$ cat src/rtl/pio_input_conditioner.sv
`default_nettype none
// ============================================================================
// Module   : pio_input_conditioner
// Function : Per-bit 2-FF synchronizer, counter debounce, polarity inversion
//            and registered change pulses for a PCIe core's input PIO port.
// Option   : define PIO_INPUT_CONDITIONER_EDGE_CAPTURE_EN for sticky capture.
// Revision : 1.0 - initial release
// ============================================================================
module pio_input_conditioner #(
    parameter int                 WIDTH           = 32,
    parameter int                 DEBOUNCE_CYCLES = 250000,
    parameter logic [WIDTH-1:0]   INVERT_MASK     = '0
) (
    input  logic               clk,
    input  logic               rstn,
    input  logic [WIDTH-1:0]   raw_in,
    input  logic [WIDTH-1:0]   clr,
    output logic [WIDTH-1:0]   pio_out,
    output logic [WIDTH-1:0]   rise,
    output logic [WIDTH-1:0]   fall,
    output logic               any_change,
    output logic [WIDTH-1:0]   capture
);

    localparam int             CW        = $clog2(DEBOUNCE_CYCLES);
    localparam logic [CW-1:0]  C_CNT_MAX = CW'(DEBOUNCE_CYCLES - 1);
    localparam logic [CW-1:0]  C_CNT_ONE = CW'(1);

    logic [WIDTH-1:0] r_sync1;
    logic [WIDTH-1:0] r_sync_q;
    logic [WIDTH-1:0] r_stable;
    logic [WIDTH-1:0] r_pio;
    logic [WIDTH-1:0] r_rise;
    logic [WIDTH-1:0] r_fall;
    logic             r_any;
    logic [CW-1:0]    r_cnt [WIDTH];

    logic [WIDTH-1:0] w_accept;
    logic [WIDTH-1:0] w_stable_nxt;
    logic [WIDTH-1:0] w_pio_nxt;

    // Each bit debounces independently; a match with the stable level
    // zeroes the count so any bounce restarts the full interval.
    for (genvar gi = 0; gi < WIDTH; gi++) begin : g_bit
        assign w_accept[gi] = (r_sync_q[gi] != r_stable[gi]) && (r_cnt[gi] == C_CNT_MAX);

        always_ff @(posedge clk or negedge rstn) begin
            if (!rstn) begin
                r_cnt[gi] <= '0;
            end else if (r_sync_q[gi] == r_stable[gi]) begin
                r_cnt[gi] <= '0;
            end else if (r_cnt[gi] == C_CNT_MAX) begin
                r_cnt[gi] <= '0;
            end else begin
                r_cnt[gi] <= r_cnt[gi] + C_CNT_ONE;
            end
        end
    end

    // Output and pulses are computed from the next stable value so they
    // update on the same edge that accepts the new level.
    assign w_stable_nxt = r_stable ^ w_accept;
    assign w_pio_nxt    = w_stable_nxt ^ INVERT_MASK;

    always_ff @(posedge clk or negedge rstn) begin
        if (!rstn) begin
            r_sync1  <= '0;
            r_sync_q <= '0;
            r_stable <= '0;
            r_pio    <= INVERT_MASK;
            r_rise   <= '0;
            r_fall   <= '0;
            r_any    <= 1'b0;
        end else begin
            r_sync1  <= raw_in;
            r_sync_q <= r_sync1;
            r_stable <= w_stable_nxt;
            r_pio    <= w_pio_nxt;
            r_rise   <= w_pio_nxt & ~r_pio;
            r_fall   <= ~w_pio_nxt & r_pio;
            r_any    <= |(w_pio_nxt ^ r_pio);
        end
    end

    assign pio_out    = r_pio;
    assign rise       = r_rise;
    assign fall       = r_fall;
    assign any_change = r_any;

`ifdef PIO_INPUT_CONDITIONER_EDGE_CAPTURE_EN
    logic [WIDTH-1:0] r_capture;

    // A rise in the same cycle as a clear wins, so no edge is ever lost.
    always_ff @(posedge clk or negedge rstn) begin
        if (!rstn) begin
            r_capture <= '0;
        end else begin
            r_capture <= (r_capture & ~clr) | r_rise;
        end
    end

    assign capture = r_capture;
`else
    logic w_unused_clr;

    assign w_unused_clr = ^clr;
    assign capture      = '0;
`endif

endmodule
`default_nettype wire

$ cat config.mk
export PLATFORM = asap7
export DESIGN_NAME = pio_input_conditioner
export DESIGN_NICKNAME = d
export VERILOG_FILES = /design/src/rtl/pio_input_conditioner.sv
export SDC_FILE = /design/constraint.sdc
export NUM_CORES = 1
export LEC_CHECK = 0
export BUFFER_PORTS_ARGS = -buffer_cell BUFx2_ASAP7_75t_R
export CAP_MARGIN = 15
export CORE_ASPECT_RATIO = 1.1
export CORE_MARGIN = 1
export CORE_UTILIZATION = 30
export CORNER = WC
export DETAILED_ROUTE_END_ITERATION = 8
export HOLD_SLACK_MARGIN = 8.0
export SYNTH_ARGS = -nofsm -noshare
export SYNTH_HDL_FRONTEND = slang
export SYNTH_SLANG_ARGS = --single-unit
$ cat constraint.sdc
# times in ps, capacitances in fF
create_clock -name clk -period 660 [get_ports clk]
set_input_delay 33 -clock clk [delete_from_list [all_inputs] [get_ports clk]]
set_output_delay 33 -clock clk [all_outputs]
set_load 5 [all_outputs]
$ cat asap7_excerpts/config.mk
# From asap7/config.mk (excerpt)
# A value set with ?= is a default, which the design's own settings replace.
export DONT_USE_CELLS          = *x1p*_ASAP7* *xp*_ASAP7*
export DONT_USE_CELLS          += SDF* ICG*
export PLACE_DENSITY ?= 0.60
export MIN_ROUTING_LAYER       ?= M2
export MIN_CLK_ROUTING_LAYER   ?= M4
export MAX_ROUTING_LAYER       ?= M7
$ cat asap7_excerpts/tech.lef
# From asap7/lef/asap7_tech_1x_201209.lef (excerpt)
LAYER M1
  TYPE ROUTING ;
  DIRECTION VERTICAL ;
  PITCH 0.036 ;
  WIDTH 0.018 ;
END M1
LAYER M2
  TYPE ROUTING ;
  DIRECTION HORIZONTAL ;
  WIDTH 0.018 ;
  PITCH 0.045 0.036 ;
END M2
LAYER M3
  TYPE ROUTING ;
  DIRECTION VERTICAL ;
  PITCH 0.036 ;
  WIDTH 0.018 ;
END M3
LAYER M4
  TYPE ROUTING ;
  DIRECTION HORIZONTAL ;
  PITCH 0.048 ;
  WIDTH 0.024 ;
END M4
LAYER M5
  TYPE ROUTING ;
  DIRECTION VERTICAL ;
  PITCH 0.048 ;
  WIDTH 0.024 ;
END M5
LAYER M6
  TYPE ROUTING ;
  DIRECTION HORIZONTAL ;
  PITCH 0.064 ;
  WIDTH 0.032 ;
END M6
LAYER M7
  TYPE ROUTING ;
  DIRECTION VERTICAL ;
  PITCH 0.064 ;
  WIDTH 0.032 ;
  TYPE ROUTING ;
  DIRECTION VERTICAL ;
END M7
# From asap7/lef/asap7sc7p5t_28_R_1x_220121a.lef (excerpt)
SITE asap7sc7p5t
  CLASS CORE ;
  SIZE 0.054 BY 0.270 ;
END asap7sc7p5t
$ cat asap7_excerpts/setRC.tcl
# From asap7/setRC.tcl (excerpt)
# Resistance in kohm and capacitance in fF, per um of wire. Final timing uses extracted values instead.
set_layer_rc -layer M2 -resistance 4.62311E-02 -capacitance 1.84542E-01
set_layer_rc -layer M3 -resistance 3.63251E-02 -capacitance 1.53955E-01
set_layer_rc -layer M4 -resistance 2.03083E-02 -capacitance 1.89434E-01
set_layer_rc -layer M5 -resistance 1.93005E-02 -capacitance 1.71593E-01
set_layer_rc -layer M6 -resistance 1.18619E-02 -capacitance 1.76146E-01
set_layer_rc -layer M7 -resistance 1.25311E-02 -capacitance 1.47030E-01
set_wire_rc -signal -resistance 3.23151E-02 -capacitance 1.73323E-01
set_wire_rc -clock -resistance 5.13971E-02 -capacitance 1.44549E-01
$ cat asap7_excerpts/cells.lib
/* Excerpt of the cell library that the flow read, with its values unchanged. It holds, for a
   selection of cell families, the type with the most instances after synthesis of run 1. It also
   covers part of the worst setup path after synthesis of run 1. Delay tables are given for some
   arcs of that path. Where several tables fit an arc's edges, the slowest sets its delay; tables
   that set no delay on this path are left out. Units and nominal conditions, the same in each file,
   are given once. Everything else is left out. */
/* asap7/lib/NLDM/asap7sc7p5t_INVBUF_RVT_SS_nldm_220122.lib.gz */
library (asap7sc7p5t_INVBUF_RVT_SS_nldm_211120) {
  delay_model : table_lookup;
  capacitive_load_unit (1,ff);
  leakage_power_unit : "1pW";
  time_unit : "1ps";
  voltage_unit : "1V";
  nom_temperature : 100;
  nom_voltage : 0.63;
  operating_conditions (PVT_0P63V_100C) {
    process : 1;
    temperature : 100;
    voltage : 0.63;
  }
  cell (INVx1_ASAP7_75t_R) {
    area : 0.04374;
    leakage_power () {
      value : 707.158;
    }
    pin (Y) {
      direction : output;
      function : "!A";
    }
    pin (A) {
      direction : input;
      capacitance : 0.578766;
    }
  }
}
/* asap7/lib/NLDM/asap7sc7p5t_SEQ_RVT_SS_nldm_220123.lib */
library (asap7sc7p5t_SEQ_RVT_SS_nldm_220123) {
  cell (DFFASRHQNx1_ASAP7_75t_R) {
    area : 0.37908;
    leakage_power () {
      value : 4004.39;
    }
    pin (QN) {
      direction : output;
      function : "IQN";
    }
    pin (CLK) {
      direction : input;
      capacitance : 0.433982;
    }
    pin (D) {
      direction : input;
      capacitance : 0.527811;
    }
    pin (RESETN) {
      direction : input;
      capacitance : 0.704025;
    }
    pin (SETN) {
      direction : input;
      capacitance : 1.02641;
    }
    ff (IQN,IQNN) {
      clear : "!SETN";
      clocked_on : "CLK";
      next_state : "!D";
      preset : "!RESETN";
    }
  }
}
/* asap7/lib/NLDM/asap7sc7p5t_SIMPLE_RVT_SS_nldm_211120.lib.gz */
library (asap7sc7p5t_SIMPLE_RVT_SS_nldm_211120) {
  lu_table_template (delay_template_7x7_x1) {
    variable_1 : input_net_transition;
    variable_2 : total_output_net_capacitance;
  }
  cell (AND3x1_ASAP7_75t_R) {
    area : 0.08748;
    leakage_power () {
      value : 1507.8;
    }
    pin (Y) {
      direction : output;
      function : "(A * B * C)";
    }
    pin (A) {
      direction : input;
      capacitance : 0.548668;
    }
    pin (B) {
      direction : input;
      capacitance : 0.511133;
    }
    pin (C) {
      direction : input;
      capacitance : 0.510343;
    }
  }
  cell (NAND2x1_ASAP7_75t_R) {
    area : 0.08748;
    leakage_power () {
      value : 1019.9;
    }
    pin (Y) {
      direction : output;
      function : "(!A) + (!B)";
    }
    pin (A) {
      direction : input;
      capacitance : 0.924899;
    }
    pin (B) {
      direction : input;
      capacitance : 0.924444;
    }
  }
  cell (OR3x1_ASAP7_75t_R) {
    area : 0.08748;
    leakage_power () {
      value : 1201.74;
    }
    pin (Y) {
      direction : output;
      function : "(A) + (B) + (C)";
    }
    pin (A) {
      direction : input;
      capacitance : 0.549179;
    }
    pin (B) {
      direction : input;
      capacitance : 0.510903;
    }
    pin (C) {
      direction : input;
      capacitance : 0.511424;
    }
  }
  cell (OR4x1_ASAP7_75t_R) {
    area : 0.10206;
    pin (Y) {
      direction : output;
      function : "(A) + (B) + (C) + (D)";
      timing () {
        related_pin : "D";
        timing_sense : positive_unate;
        timing_type : combinational;
        cell_fall (delay_template_7x7_x1) {
          index_1 ("5, 10, 20, 40, 80, 160, 320");
          index_2 ("0.72, 1.44, 2.88, 5.76, 11.52, 23.04, 46.08");
          values ( \
            "56.8821, 63.1783, 73.3117, 90.016, 119.582, 175.923, 287.422", \
            "57.9101, 64.2198, 74.318, 91.0416, 120.609, 176.954, 288.462", \
            "59.705, 66.0229, 76.118, 92.8381, 122.403, 178.752, 290.258", \
            "62.8918, 69.2171, 79.3043, 96.0238, 125.631, 181.93, 293.455", \
            "68.3739, 74.7798, 84.9038, 101.72, 131.353, 187.615, 299.114", \
            "75.2236, 81.9544, 92.5313, 109.861, 140.027, 196.596, 308.073", \
            "85.4376, 92.6479, 103.887, 121.816, 152.666, 209.758, 321.758" \
          );
        }
      }
    }
    pin (A) {
      direction : input;
      capacitance : 0.553988;
    }
    pin (B) {
      direction : input;
      capacitance : 0.50988;
    }
    pin (C) {
      direction : input;
      capacitance : 0.505853;
    }
    pin (D) {
      direction : input;
      capacitance : 0.524946;
    }
  }
  cell (XNOR2x1_ASAP7_75t_R) {
    area : 0.17496;
    pin (Y) {
      direction : output;
      function : "(A * B) + (!A * !B)";
      timing () {
        related_pin : "B";
        timing_sense : negative_unate;
        timing_type : combinational;
        when : "!A";
        cell_rise (delay_template_7x7_x1) {
          index_1 ("5, 10, 20, 40, 80, 160, 320");
          index_2 ("0.72, 1.44, 2.88, 5.76, 11.52, 23.04, 46.08");
          values ( \
            "14.7388, 19.4558, 28.696, 46.9936, 83.4656, 156.255, 301.836", \
            "16.0648, 20.7886, 30.0846, 48.3892, 84.8596, 157.716, 303.252", \
            "18.6137, 23.3377, 32.6307, 50.9485, 87.4187, 160.209, 305.742", \
            "22.6811, 28.1263, 37.6479, 56.0862, 92.6473, 165.381, 310.882", \
            "28.1517, 34.8393, 46.4189, 66.2079, 102.768, 175.481, 321.024", \
            "35.5473, 43.8451, 58.4673, 82.4853, 123.197, 195.044, 341.561", \
            "45.4114, 56.3098, 74.9241, 105.14, 154.272, 236.759, 383.023" \
          );
        }
      }
    }
    pin (A) {
      direction : input;
      capacitance : 1.3931;
    }
    pin (B) {
      direction : input;
      capacitance : 1.40192;
    }
  }
}
Cells and area after synthesis of run 1, for the excerpt's cell types
{"cell_type": "DFFASRHQNx1", "n": 737, "total_area_um2": 279.382}
{"cell_type": "AND3x1", "n": 486, "total_area_um2": 42.515}
{"cell_type": "NAND2x1", "n": 359, "total_area_um2": 31.405}
{"cell_type": "INVx1", "n": 297, "total_area_um2": 12.991}
{"cell_type": "OR3x1", "n": 204, "total_area_um2": 17.846}
{"cell_type": "OR4x1", "n": 101, "total_area_um2": 10.308}
{"cell_type": "XNOR2x1", "n": 3, "total_area_um2": 0.525}
{"cell_type": "types not in the excerpt (19)", "n": 947, "total_area_um2": 100.223}
{"cell_type": "total", "n": 3134, "total_area_um2": 495.195}

Cell delays on the worst setup path before layout of run 1
No wires, ideal clock.
{"block": "synth_launch", "kind": "reg-to-reg", "launch_clk_at_ps": 0.0}
{"cell_type": "DFFASRHQNx1", "pins": "CLK -> QN", "edge_in_out": "rise -> fall", "input_slew_ps": 0.0, "fanout": 6, "load_cap_fF": 4.39, "cell_delay_ps": 112.8, "t_out_ps": 112.8}
{"cell_type": "OR4x1", "pins": "D -> Y", "edge_in_out": "fall -> fall", "input_slew_ps": 74.2, "fanout": 6, "load_cap_fF": 3.55, "cell_delay_ps": 88.0, "t_out_ps": 200.8}
{"cell_type": "OR4x1", "pins": "D -> Y", "edge_in_out": "fall -> fall", "input_slew_ps": 51.1, "fanout": 5, "load_cap_fF": 2.90, "cell_delay_ps": 80.9, "t_out_ps": 281.8}
{"cell_type": "OR5x1", "pins": "E -> Y", "edge_in_out": "fall -> fall", "input_slew_ps": 44.8, "fanout": 5, "load_cap_fF": 2.95, "cell_delay_ps": 96.1, "t_out_ps": 377.9}
{"cell_type": "OR4x1", "pins": "D -> Y", "edge_in_out": "fall -> fall", "input_slew_ps": 49.8, "fanout": 5, "load_cap_fF": 3.30, "cell_delay_ps": 83.1, "t_out_ps": 461.0}
{"cell_type": "OR4x1", "pins": "D -> Y", "edge_in_out": "fall -> fall", "input_slew_ps": 48.7, "fanout": 2, "load_cap_fF": 1.90, "cell_delay_ps": 73.7, "t_out_ps": 534.7}
{"cell_type": "XNOR2x1", "pins": "B -> Y", "edge_in_out": "fall -> rise", "input_slew_ps": 35.3, "fanout": 1, "load_cap_fF": 0.49, "cell_delay_ps": 20.0, "t_out_ps": 554.7}
{"cell_type": "AND2x2", "pins": "B -> Y", "edge_in_out": "rise -> rise", "input_slew_ps": 23.9, "fanout": 1, "load_cap_fF": 0.53, "cell_delay_ps": 30.5, "t_out_ps": 585.2}
{"block": "synth_capture", "arrival_ps": 585.2, "required_time_ps": 626.1, "setup_slack_ps": 40.8}

==> flow_summary.rst, run 1 <==
.. list-table::
   :header-rows: 1

   * - Metric
     - Value
   * - Number of buffers created by CTS
     - 46
   * - Outcome
     - completed
   * - Worst voltage drop across the vdd grid
     - 1.63 mV
   * - Slew of the pin with the lowest slew margin
     - between 200 and 250 ps
   * - Layout cell share with drive strength beyond 1
     - a little under a quarter
   * - Worst setup skew after layout
     - 16.4 ps
   * - Dominant cells by area after synthesis
     - DFFASRHQNx1 56%, AND3x1 8.6%, NAND2x1 6.3%
   * - Capturing element type of the critical path
     - flip-flop
   * - Post-DP HPWL
     - 6.18 mm
   * - Setup CP Type
     - reg2reg
   * - Row count
     - 157
   * - Placement-stage cell area
     - 549 um2
   * - Postcts setup bufs
     - 0
   * - Maximum number of pins on one net before global-route repair
     - 72
   * - Hold bufs inserted after CTS
     - 196
   * - Routed wire length
     - 8.95 mm
   * - Horiz. Die Dim
     - 40.7 um
   * - Xor-xnor portion of the synthesized cell area
     - 4.93%
   * - Number of synthesis warnings
     - 1
   * - Mean cell area of the mapped netlist
     - 0.158 um2
   * - Path category of the worst min-delay check
     - in2async
   * - Area fraction in and, or, nand and nor cells after synthesis
     - 31.4%
   * - Endpoint of the worst-slack reg-to-reg timing path
     - r_cnt[467]$_DFF_PN0_
   * - Total negative slack
     - 0 ps
   * - Number of setup violations in the final report
     - 0
   * - Worst Reg-to-Reg Cells
     - 7
   * - Area share of the largest cell type after synthesis
     - 56.4%
   * - Primary flip-flop cell chosen by synthesis mapping
     - DFFASRHQNx1
   * - Wire length of the first global-routing pass
     - approximately 14 mm
   * - Critical Path Source Type
     - flip-flop
   * - Highest-count cells in the layout ignoring fill and taps
     - 737 x DFFASRHQNx1, 737 x TIEHIx1, 486 x AND3x1, 372 x BUFx2, 359 x NAND2x1
   * - Unrepaired setup endpoints after global routing
     - no
   * - FMAX
     - ~1600 MHz
   * - Power per cell area
     - 2710 nW/um2
   * - WP data required
     - 774 ps
   * - Residual antenna-violating net count after detailed routing
     - 0
   * - Area inside the core boundary
     - 1640 um2
   * - M4 wirelength from detailed routing
     - 690 um
   * - Count of state elements after synthesis
     - 737
   * - Initial cell density of the core
     - a little under a third
   * - Max Fanout on Critical Path
     - 5
   * - # nets final
     - around 4,300
   * - DR WL/cell
     - between 1.5 and 2 um
   * - Top Ports
     - between 150 and 200
   * - Clock root buffer master
     - BUFx8
   * - Largest family of logic cells by synthesized area
     - simple AND/OR/NAND/NOR gates
   * - Routability Congestion
     - 0.538
   * - Leakage power figure
     - between 5000 and 6000 nW
   * - Number of antenna diodes
     - 0
   * - Via count of the routed design
     - 31,500
   * - Final hold vios
     - 0
   * - Total power
     - ~1.6 mW
   * - Maximum level of the CTS H-tree
     - 2
   * - Setup slack on the worst flop-to-flop path
     - 41 ps
   * - Via-per-instance ratio
     - 6.72
   * - Buffers from clock root to sink, at most
     - 3
   * - Vias in the first global route
     - 29,200
   * - Die footprint
     - 1820 um2
   * - Cell Area, Synth
     - between 400 and 500 um2
   * - Final worst-path setup slack
     - ~41 ps
   * - Arithmetic-cell share of the synthesized area counting full adders, half adders and majority gates
     - 0%
   * - Tcrit/Tclk final
     - 93.8%
   * - Number of cells produced by synthesis
     - approximately 3,100
   * - Sum of M3 wire segment lengths after detailed routing
     - approximately 4.3 mm
   * - Slew headroom
     - 24.8%
   * - Worst endpoint data arrival time
     - about 730 ps
   * - Number of optimization iterations in the first detailed-route pass
     - 4
   * - Shortest clock period the worst path allows after layout
     - slightly above 600 ps
   * - Library cell occupying the most area in the post-synthesis netlist
     - DFFASRHQNx1
   * - CTS tree
     - built
   * - TritonCTS Sinks
     - 737
   * - Sequential area share after synthesis
     - 56.4%
   * - 1st-iter DRT viols
     - 711
   * - Post-CTS clock slew at the launch and capture registers of the worst setup and hold paths
     - 28 ps
   * - Wl on M2
     - 3.73 mm
   * - Placement-stage worst setup slack
     - 52.7 ps
   * - Number of design rule violations left after detail routing
     - 0
   * - Y dimension of the die
     - 44.6 um
   * - Final Max Tran Viols
     - 0
   * - Overall fraction of global-route tracks in use
     - roughly 6%
   * - Layout area overhead
     - 17.9%
   * - Total grt overflow
     - 0
   * - Fraction of the mapped netlist area in compound gates
     - 3.65%
   * - Utilization after layout
     - 35.6%
   * - Synth cell types
     - 26
   * - Count of input and output buffers
     - 130
   * - Max capacitance violation total
     - 0
   * - Final instance area
     - 584 um2
   * - Critical R2R Launch
     - r_cnt[451]$_DFF_PN0_
   * - Later-pin clock latency in the skew report
     - 150 ps
   * - Async set-or-reset flop fraction in the synthesized netlist
     - 100%
## worst max-delay path, stage by stage (launching register included)
cell	delay (ps)
DFFASRHQNx1	113
OR4x1	85
OR5x1	95
OR3x1	66
OR3x1	68
OR4x1	72
XOR2x2	55
AND2x2	28
## cells in the mapped netlist, types with 5 or more instances
cell and number:
AND2x2 182, AND3x1 486, AND4x1 114, AND5x1 34, AO21x1 30, AO32x1 5
AOI21x1 7, BUFx2 64, DFFASRHQNx1 737, INVx1 297, NAND2x1 359, NOR2x1 48
NOR3x1 6, OA21x2 29, OAI21x1 93, OR2x2 152, OR3x1 204, OR4x1 101
OR5x1 30, XNOR2x2 31, XOR2x2 118
## report_power, final
part | internal (mW) | switching, mW
clock | 0.431 | 0.392
combinational | 0.0431 | 0.0772
sequential | 0.618 | 0.0165
total | 1.09 | 0.485
## state kept, by name, indices dropped and copies added, names as in the netlist
register	cells
r_cnt	576
fall	32
pio_out	32
any_change	1
r_sync1	32
r_sync_q	32
rise	32
## kinds of logic after synthesis
| group | after synthesis |
|---|---|
| xor+xnor | 152 |
| flops | 737 |
| buf+inv | 361 |
| compound gates | 166 |
| simple gates | 1716 |
| other cells | 2 |
## worst max path at each step
stage,start,end,slack [ps]
6_report,r_cnt[451]$_DFF_PN0_,r_cnt[467]$_DFF_PN0_,41
5_1_grt,r_cnt[451]$_DFF_PN0_,r_cnt[467]$_DFF_PN0_,26
4_1_cts,r_cnt[451]$_DFF_PN0_,r_cnt[467]$_DFF_PN0_,39
3_5_place_dp,r_cnt[451]$_DFF_PN0_,r_cnt[467]$_DFF_PN0_,53
3_3_place_gp,r_cnt[163]$_DFF_PN0_,r_cnt[179]$_DFF_PN0_,55
2_1_floorplan,r_cnt[54]$_DFF_PN0_,r_cnt[71]$_DFF_PN0_,41
## stage by stage
step | cells | hold WS [ps]
final | 4693 | 21.1
after global routing | 4693 | 11.1
after CTS | 4693 | 8.31
after detailed placement | 4412 | 39.9
after global placement | 4412 | 39.7
after floorplan | 3901 | 4.75
## area by class of cell
type / count / area [um2]
well taps: 393 / 11.5
repair buffers: 378 / 28.2
inverters: 297 / 13.0
tie cells: 769 / 33.6
fillers: 7556 / 1050
flip-flops and latches: 737 / 279
multi-input cells: 2034 / 198
clock buffers: 61 / 16.5
clock inverters: 24 / 3.70
## layer usage
metal  share of wire (%)  vias to the layer above  GRT usage [%]
M1                     -                    12100              -
M2                    42                    18200           14.2
M3                    48                     1086           11.7
M4                   7.7                      155           1.76
M5                   2.2                        0           1.02
M6                     0                        0              0
M7                     0                        -              0
No activity file was read; power rests on OpenSTA's default activity.
==> inputs of run 2 (changes only) <==
--- a/config.mk
+++ b/config.mk
@@ -13,6 +13,7 @@
 export CORNER = WC
 export DETAILED_ROUTE_END_ITERATION = 8
 export HOLD_SLACK_MARGIN = 8.0
+export PLACE_DENSITY_LB_ADDON = 0.1
 export SYNTH_ARGS = -nofsm -noshare
 export SYNTH_HDL_FRONTEND = slang
 export SYNTH_SLANG_ARGS = --single-unit
==> run 2 against run 1 <==
  * First-iteration DRC count fell by 4.8%
  * Hold slack gained 0.49 ps
  * Fmax rose by 0.89%
  * Critical path type unchanged
  * Largest cell class unchanged
==> flow_summary.rst, run 2 (synthesized netlist as in run 1, its figures left out) <==
.. list-table::
   :header-rows: 1

   * - Metric
     - Value
   * - Total negative slack
     - 0 ps
   * - Total grt overflow
     - 0
   * - Maximum number of pins on one net before global-route repair
     - 80
   * - Critical Path Source Type
     - flip-flop
   * - Die footprint
     - approximately 1800 um2
   * - Clock root buffer master
     - BUFx8
   * - Maximum level of the CTS H-tree
     - 2
   * - Highest-count cells in the layout ignoring fill and taps
     - 737 x DFFASRHQNx1, 737 x TIEHIx1, 486 x AND3x1, 380 x BUFx2, 359 x NAND2x1
   * - Final worst-path setup slack
     - about 46 ps
   * - Worst setup skew after layout
     - 16.9 ps
   * - Total power
     - 1.61 mW
   * - Number of fill cells
     - 8,043
   * - FMAX
     - about 1600 MHz
   * - Switching share of power
     - slightly below 30%
   * - Via count of the routed design
     - 31,300
   * - Outcome
     - completed
   * - Count of input and output buffers
     - 130
   * - Initial cell density of the core
     - between 30 and 40%
   * - Number of antenna diodes
     - 0
   * - Leakage power figure
     - 5650 nW
   * - # nets final
     - 4,335
   * - Row count
     - 157
   * - Residual antenna-violating net count after detailed routing
     - 0
   * - Y dimension of the die
     - 44.6 um
   * - Max capacitance violation total
     - 0
   * - Routed wire length
     - 9.48 mm
   * - 1st-iter DRT viols
     - 677
   * - Worst endpoint data arrival time
     - 725 ps
   * - Capturing element type of the critical path
     - flip-flop
   * - DR WL/cell
     - roughly 2.0 um
   * - Register share of total power
     - roughly 40%
   * - CTS tree
     - built
   * - Horiz. Die Dim
     - ~41 um
   * - Later-pin clock latency in the skew report
     - 151 ps
   * - Vias in the first global route
     - 29,000
   * - Endpoint of the worst-slack reg-to-reg timing path
     - r_cnt[305]$_DFF_PN0_
   * - Overall fraction of global-route tracks in use
     - around 6.2%
   * - TritonCTS Sinks
     - 737
   * - Max Fanout on Critical Path
     - 5
   * - Post-DP HPWL
     - between 6 and 7 mm
   * - Largest register FFs
     - 576
   * - Critical R2R Launch
     - r_cnt[289]$_DFF_PN0_
   * - Worst Reg-to-Reg Cells
     - 7
   * - Number of buffers created by CTS
     - 47
   * - Via-per-instance ratio
     - 6.67
   * - Postcts setup bufs
     - 0
   * - Shortest clock period the worst path allows after layout
     - 614 ps
   * - Sum of M3 wire segment lengths after detailed routing
     - between 4 and 5 mm
   * - Setup slack on the worst flop-to-flop path
     - 46 ps
   * - Unrepaired setup endpoints after global routing
     - no
   * - Register ranked first by flip-flop count
     - r_cnt
   * - Tcrit/Tclk final
     - 93.0%
   * - Area inside the core boundary
     - ~1600 um2
   * - Final Max Tran Viols
     - 0
   * - Number of optimization iterations in the first detailed-route pass
     - 4
   * - Utilization after layout
     - 35.6%
   * - Final hold vios
     - 0
   * - Top Ports
     - approximately 200
   * - Worst voltage drop across the vdd grid
     - around 1.7 mV
   * - Path category of the worst min-delay check
     - in2async
   * - Post-CTS clock slew at the launch and capture registers of the worst setup and hold paths
     - 23 ps
   * - Routability Congestion
     - roughly 0.53
   * - Power per cell area
     - 2750 nW/um2
   * - Number of design rule violations left after detail routing
     - 0
   * - Power dissipated by switching net loads
     - approximately 470 uW
   * - Relative contribution of the clock network to total power
     - a little over half
   * - Internal Pwr Total
     - ~1.1 mW
   * - WP data required
     - slightly below 800 ps
   * - Slew of the pin with the lowest slew margin
     - between 200 and 250 ps
   * - Setup CP Type
     - reg2reg
   * - M4 wirelength from detailed routing
     - 443 um
   * - Part of the total power dissipated in combinational logic
     - between 7 and 8%
   * - Slew headroom
     - 34.6%
   * - Placement-stage worst setup slack
     - 51.9 ps
   * - Number of setup violations in the final report
     - 0
   * - Layout area overhead
     - 18.0%
   * - Wire length of the first global-routing pass
     - 15.0 mm
   * - Buffers from clock root to sink, at most
     - 3
   * - Wl on M2
     - just over 4 mm
   * - Hold bufs inserted after CTS
     - 197
   * - Layout cell share with drive strength beyond 1
     - 22.8%
run 2: cell count changes in the layout (fill, tap and decap cells not counted), sizes merged:
cell,delta
BUF,+19
CKINVDC,-4
INV,-11
run 2: worst max-delay path by stage:
| stage | start | end | slack (ps) | depth (start not counted) |
|---|---|---|---|---|
| 3_3_place_gp | r_cnt[378]$_DFF_PN0_ | r_cnt[395]$_DFF_PN0_ | 56 | 7 |
| 4_1_cts | r_cnt[289]$_DFF_PN0_ | r_cnt[305]$_DFF_PN0_ | 45 | 7 |
| 2_1_floorplan | r_cnt[54]$_DFF_PN0_ | r_cnt[71]$_DFF_PN0_ | 41 | 7 |
| 5_1_grt | r_cnt[378]$_DFF_PN0_ | r_cnt[395]$_DFF_PN0_ | 31 | 7 |
| 6_report | r_cnt[289]$_DFF_PN0_ | r_cnt[305]$_DFF_PN0_ | 46 | 7 |
| 3_5_place_dp | r_cnt[378]$_DFF_PN0_ | r_cnt[395]$_DFF_PN0_ | 52 | 7 |
run 2: metal layers:
layer  vias up  share of wire [%]  track usage (%)
M7           -                  0                0
M6           0                  0                0
M5           0                2.2             1.05
M4         168                4.7             1.35
M3         726                 50             12.7
M2       18400                 43             15.1
M1       12100                  -                -
run 2: worst max-delay path: stages, from the launching register on:
cell         delay [ps]
DFFASRHQNx1         113
OR4x1                86
OR5x1                96
OR3x1                66
OR3x1                68
OR4x1                70
XNOR2x2              46
AND2x2               27
run 2: area by class of cell:
type	count	area (um2)	share of cell area, %
clock buffers	75	18.7	3.20
multi-input cells	2034	198	33.9
flip-flops and latches	737	279	47.8
repair buffers	383	28.6	4.89
clock inverters	9	1.40	0.240
tie cells	769	33.6	5.76
inverters	297	13.0	2.22
well taps	393	11.5	1.96
run 2: power by group through the flow:
stage / logic [mW] / clock network, mW / registers [mW]
final: 0.123 / 0.846 / 0.636
after CTS: 0.124 / 0.875 / 0.636
after detailed placement: 0.108 / 0 / 0.650
after global routing: 0.133 / 0.908 / 0.637
after floorplan: 0.0781 / 0 / 0.649
after global placement: 0.108 / 0 / 0.650
run 2: per-stage QoR:
step	std cells	hold WS, ps	instance area (um2)
final	4697	21.6	584
after floorplan	3901	4.75	529
after CTS	4697	15.9	584
after detailed placement	4416	39.9	550
after global routing	4697	19.1	584
after global placement	4416	39.8	550
==> inputs of run 3 (changes only) <==
--- a/config.mk
+++ b/config.mk
@@ -9,11 +9,12 @@
 export CAP_MARGIN = 15
 export CORE_ASPECT_RATIO = 1.1
 export CORE_MARGIN = 1
-export CORE_UTILIZATION = 30
+export CORE_UTILIZATION = 60
 export CORNER = WC
 export DETAILED_ROUTE_END_ITERATION = 8
 export HOLD_SLACK_MARGIN = 8.0
-export PLACE_DENSITY_LB_ADDON = 0.1
+export PLACE_DENSITY = 0.8
+export SETUP_SLACK_MARGIN = 2.0
 export SYNTH_ARGS = -nofsm -noshare
 export SYNTH_HDL_FRONTEND = slang
 export SYNTH_SLANG_ARGS = --single-unit
==> run 3 against run 2 <==
  * Final cell count down 3.8%
  * Routed wire length down 14%
  * Worst setup slack worse by 0.20 ps
  * Count of clock-buffer cells in the layout down 22
  * Clock power down 13%
  * Clock skew down 1.8 ps
  * Final area down 1.8%
  * Fmax about the same
  * Register-to-register slack about the same
  * Largest power group unchanged
  * Sequential power about the same
==> flow_summary.rst, run 3 (synthesized netlist as in run 1, its figures left out) <==
.. list-table::
   :header-rows: 1

   * - Metric
     - Value
   * - 1st-iter DRT viols
     - 904
   * - Final hold vios
     - 0
   * - Horiz. Die Dim
     - 29.4 um
   * - Capturing element type of the critical path
     - flip-flop
   * - TritonCTS Sinks
     - 737
   * - Die footprint
     - 944 um2
   * - Highest-count cells in the layout ignoring fill and taps
     - 737 x DFFASRHQNx1, 737 x TIEHIx1, 486 x AND3x1, 359 x NAND2x1, 323 x BUFx2
   * - Post-DP HPWL
     - ~5.8 mm
   * - Placed insts
     - 4,282
   * - Leakage power figure
     - 5520 nW
   * - Slew headroom
     - 5.72%
   * - Max capacitance violation total
     - 0
   * - Cell chain of the critical path
     - OR5x1, OR4x1, OR4x1, OR4x1, OR4x1, XNOR2x1, AND2x2
   * - Total negative slack
     - 0 ps
   * - Row count
     - 111
   * - Area inside the core boundary
     - 819 um2
   * - Final Max Tran Viols
     - 0
   * - Slew of the pin with the lowest slew margin
     - roughly 300 ps
   * - Number of buffers created by CTS
     - 41
   * - Outcome
     - completed
   * - Clock root buffer master
     - BUFx8
   * - Worst setup skew after layout
     - around 15 ps
   * - Cell Count, Final, Fillers Out
     - about 4,500
   * - Maximum level of the CTS H-tree
     - 2
   * - Y dimension of the die
     - 32.1 um
   * - Path category of the worst min-delay check
     - in2async
   * - Initial cell density of the core
     - 60.5%
   * - WP data required
     - 767 ps
   * - Number of setup violations in the final report
     - 0
   * - CTS tree
     - built
   * - Number of fill cells
     - 4,161
   * - Cell repeated most along the worst path
     - OR4x1
   * - Residual antenna-violating net count after detailed routing
     - 0
   * - Number of optimization iterations in the first detailed-route pass
     - 4
   * - Hold bufs inserted after CTS
     - 164
   * - Max Fanout on Critical Path
     - 5
   * - Via count of the routed design
     - 31,600
   * - Via-per-instance ratio
     - roughly 7.0
   * - Later-pin clock latency in the skew report
     - 140 ps
   * - Postcts setup bufs
     - 0
   * - # nets final
     - 4,277
   * - Wire length of the first global-routing pass
     - 13.5 mm
   * - Largest register FFs
     - 576
   * - Post-CTS clock slew at the launch and capture registers of the worst setup and hold paths
     - about 23 ps
   * - Critical Path Source Type
     - flip-flop
   * - Tcrit/Tclk final
     - 93.0%
   * - Number of antenna diodes
     - 0
   * - Total grt overflow
     - 0
   * - Worst voltage drop across the vdd grid
     - 3.35 mV
   * - Routed wire length
     - 8.20 mm
   * - Power per cell area
     - 2610 nW/um2
   * - FMAX
     - ~1600 MHz
   * - Maximum number of pins on one net before global-route repair
     - 86
   * - Vias in the first global route
     - 28,900
   * - Worst endpoint data arrival time
     - 721 ps
   * - Setup CP Type
     - reg2reg
   * - Number of design rule violations left after detail routing
     - 0
   * - Register ranked first by flip-flop count
     - r_cnt
   * - DR WL/cell
     - between 1.5 and 2 um
   * - Critical Path Max Stage Delay
     - 111 ps
   * - Shortest clock period the worst path allows after layout
     - 614 ps
   * - Routability Congestion
     - roughly 0.55
   * - Unrepaired setup endpoints after global routing
     - no
   * - Layout area overhead
     - 15.8%
   * - Top Ports
     - ~200
   * - Buffers from clock root to sink, at most
     - 3
   * - Slowest CP cell
     - DFFASRHQNx1
   * - Overall fraction of global-route tracks in use
     - between 10% and 20%
   * - Layout cell share with drive strength beyond 1
     - 21.6%
   * - Count of input and output buffers
     - 130
run 3: path summary, 6_finish.rpt:
kind                                       startpoint                      to  cells past startpoint  slack, ps
worst max-delay path             r_cnt[163]$_DFF_PN0_    r_cnt[179]$_DFF_PN0_                      7         46
worst min-delay path                             rstn    r_cnt[158]$_DFF_PN0_                      5         22
min in group clk                           raw_in[26]   r_sync1[26]$_DFF_PN0_                      6         23
worst min register to register  r_sync1[12]$_DFF_PN0_  r_sync_q[12]$_DFF_PN0_                      1         63
worst max register to register   r_cnt[163]$_DFF_PN0_    r_cnt[179]$_DFF_PN0_                      7         46
max in group asynchronous                        rstn      rise[31]$_DFF_PN0_                      5        513
run 3: per-stage QoR:
step           util [%]  setup slack [ps]  hold slack, ps  total power [mW]  instance area [um2]
2_1_floorplan         -              40.8            4.75             0.727                  529
3_3_place_gp       66.5              58.1            39.8             0.754                  545
3_5_place_dp       66.5              54.3            39.9             0.755                  545
4_1_cts            70.0              47.8            11.9              1.50                  574
5_1_grt            70.0              31.1            12.3              1.54                  574
6_report           70.0              46.1            21.5              1.50                  574
run 3: routing by layer:
layer / wire length [um] / GRT usage, % / vias to the layer above / share of wire, %
M1: - / - / 11900 / -
M5: 172 / 1.63 / 0 / 2.1
M6: 0 / 0 / 0 / 0
M7: 0 / 0 / - / 0
M3: 4330 / 22.5 / 1631 / 53
M2: 2950 / 25.1 / 17800 / 36
M4: 748 / 1.85 / 163 / 9.1
run 3: final cells by class:
| cell class | instances | area [um2] | share of cell area (%) |
|---|---|---|---|
| Clock inverter | 20 | 1.92 | 0.336 |
| Clock buffer | 53 | 14.7 | 2.56 |
| Timing Repair Buffer | 331 | 24.8 | 4.32 |
| Sequential cell | 737 | 279 | 48.7 |
| Tap cell | 278 | 8.11 | 1.41 |
| Tie cell | 769 | 33.6 | 5.86 |
| Multi-Input combinational cell | 2034 | 198 | 34.5 |
| Inverter | 297 | 13.0 | 2.26 |
run 3: critical path: cells and delay by family, from the launching register on:
kind | cells | cell delay [ps]
and+or+nand+nor | 6 | 448
DFF | 1 | 111
xor gates and xnor gates | 1 | 21
run 3: report_power, final:
group | internal, mW | switching [mW] | leakage (nW)
Combinational | 0.0405 | 0.0758 | 3780
Clock | 0.380 | 0.359 | 349
Sequential | 0.617 | 0.0169 | 1390
Total | 1.04 | 0.452 | 5520
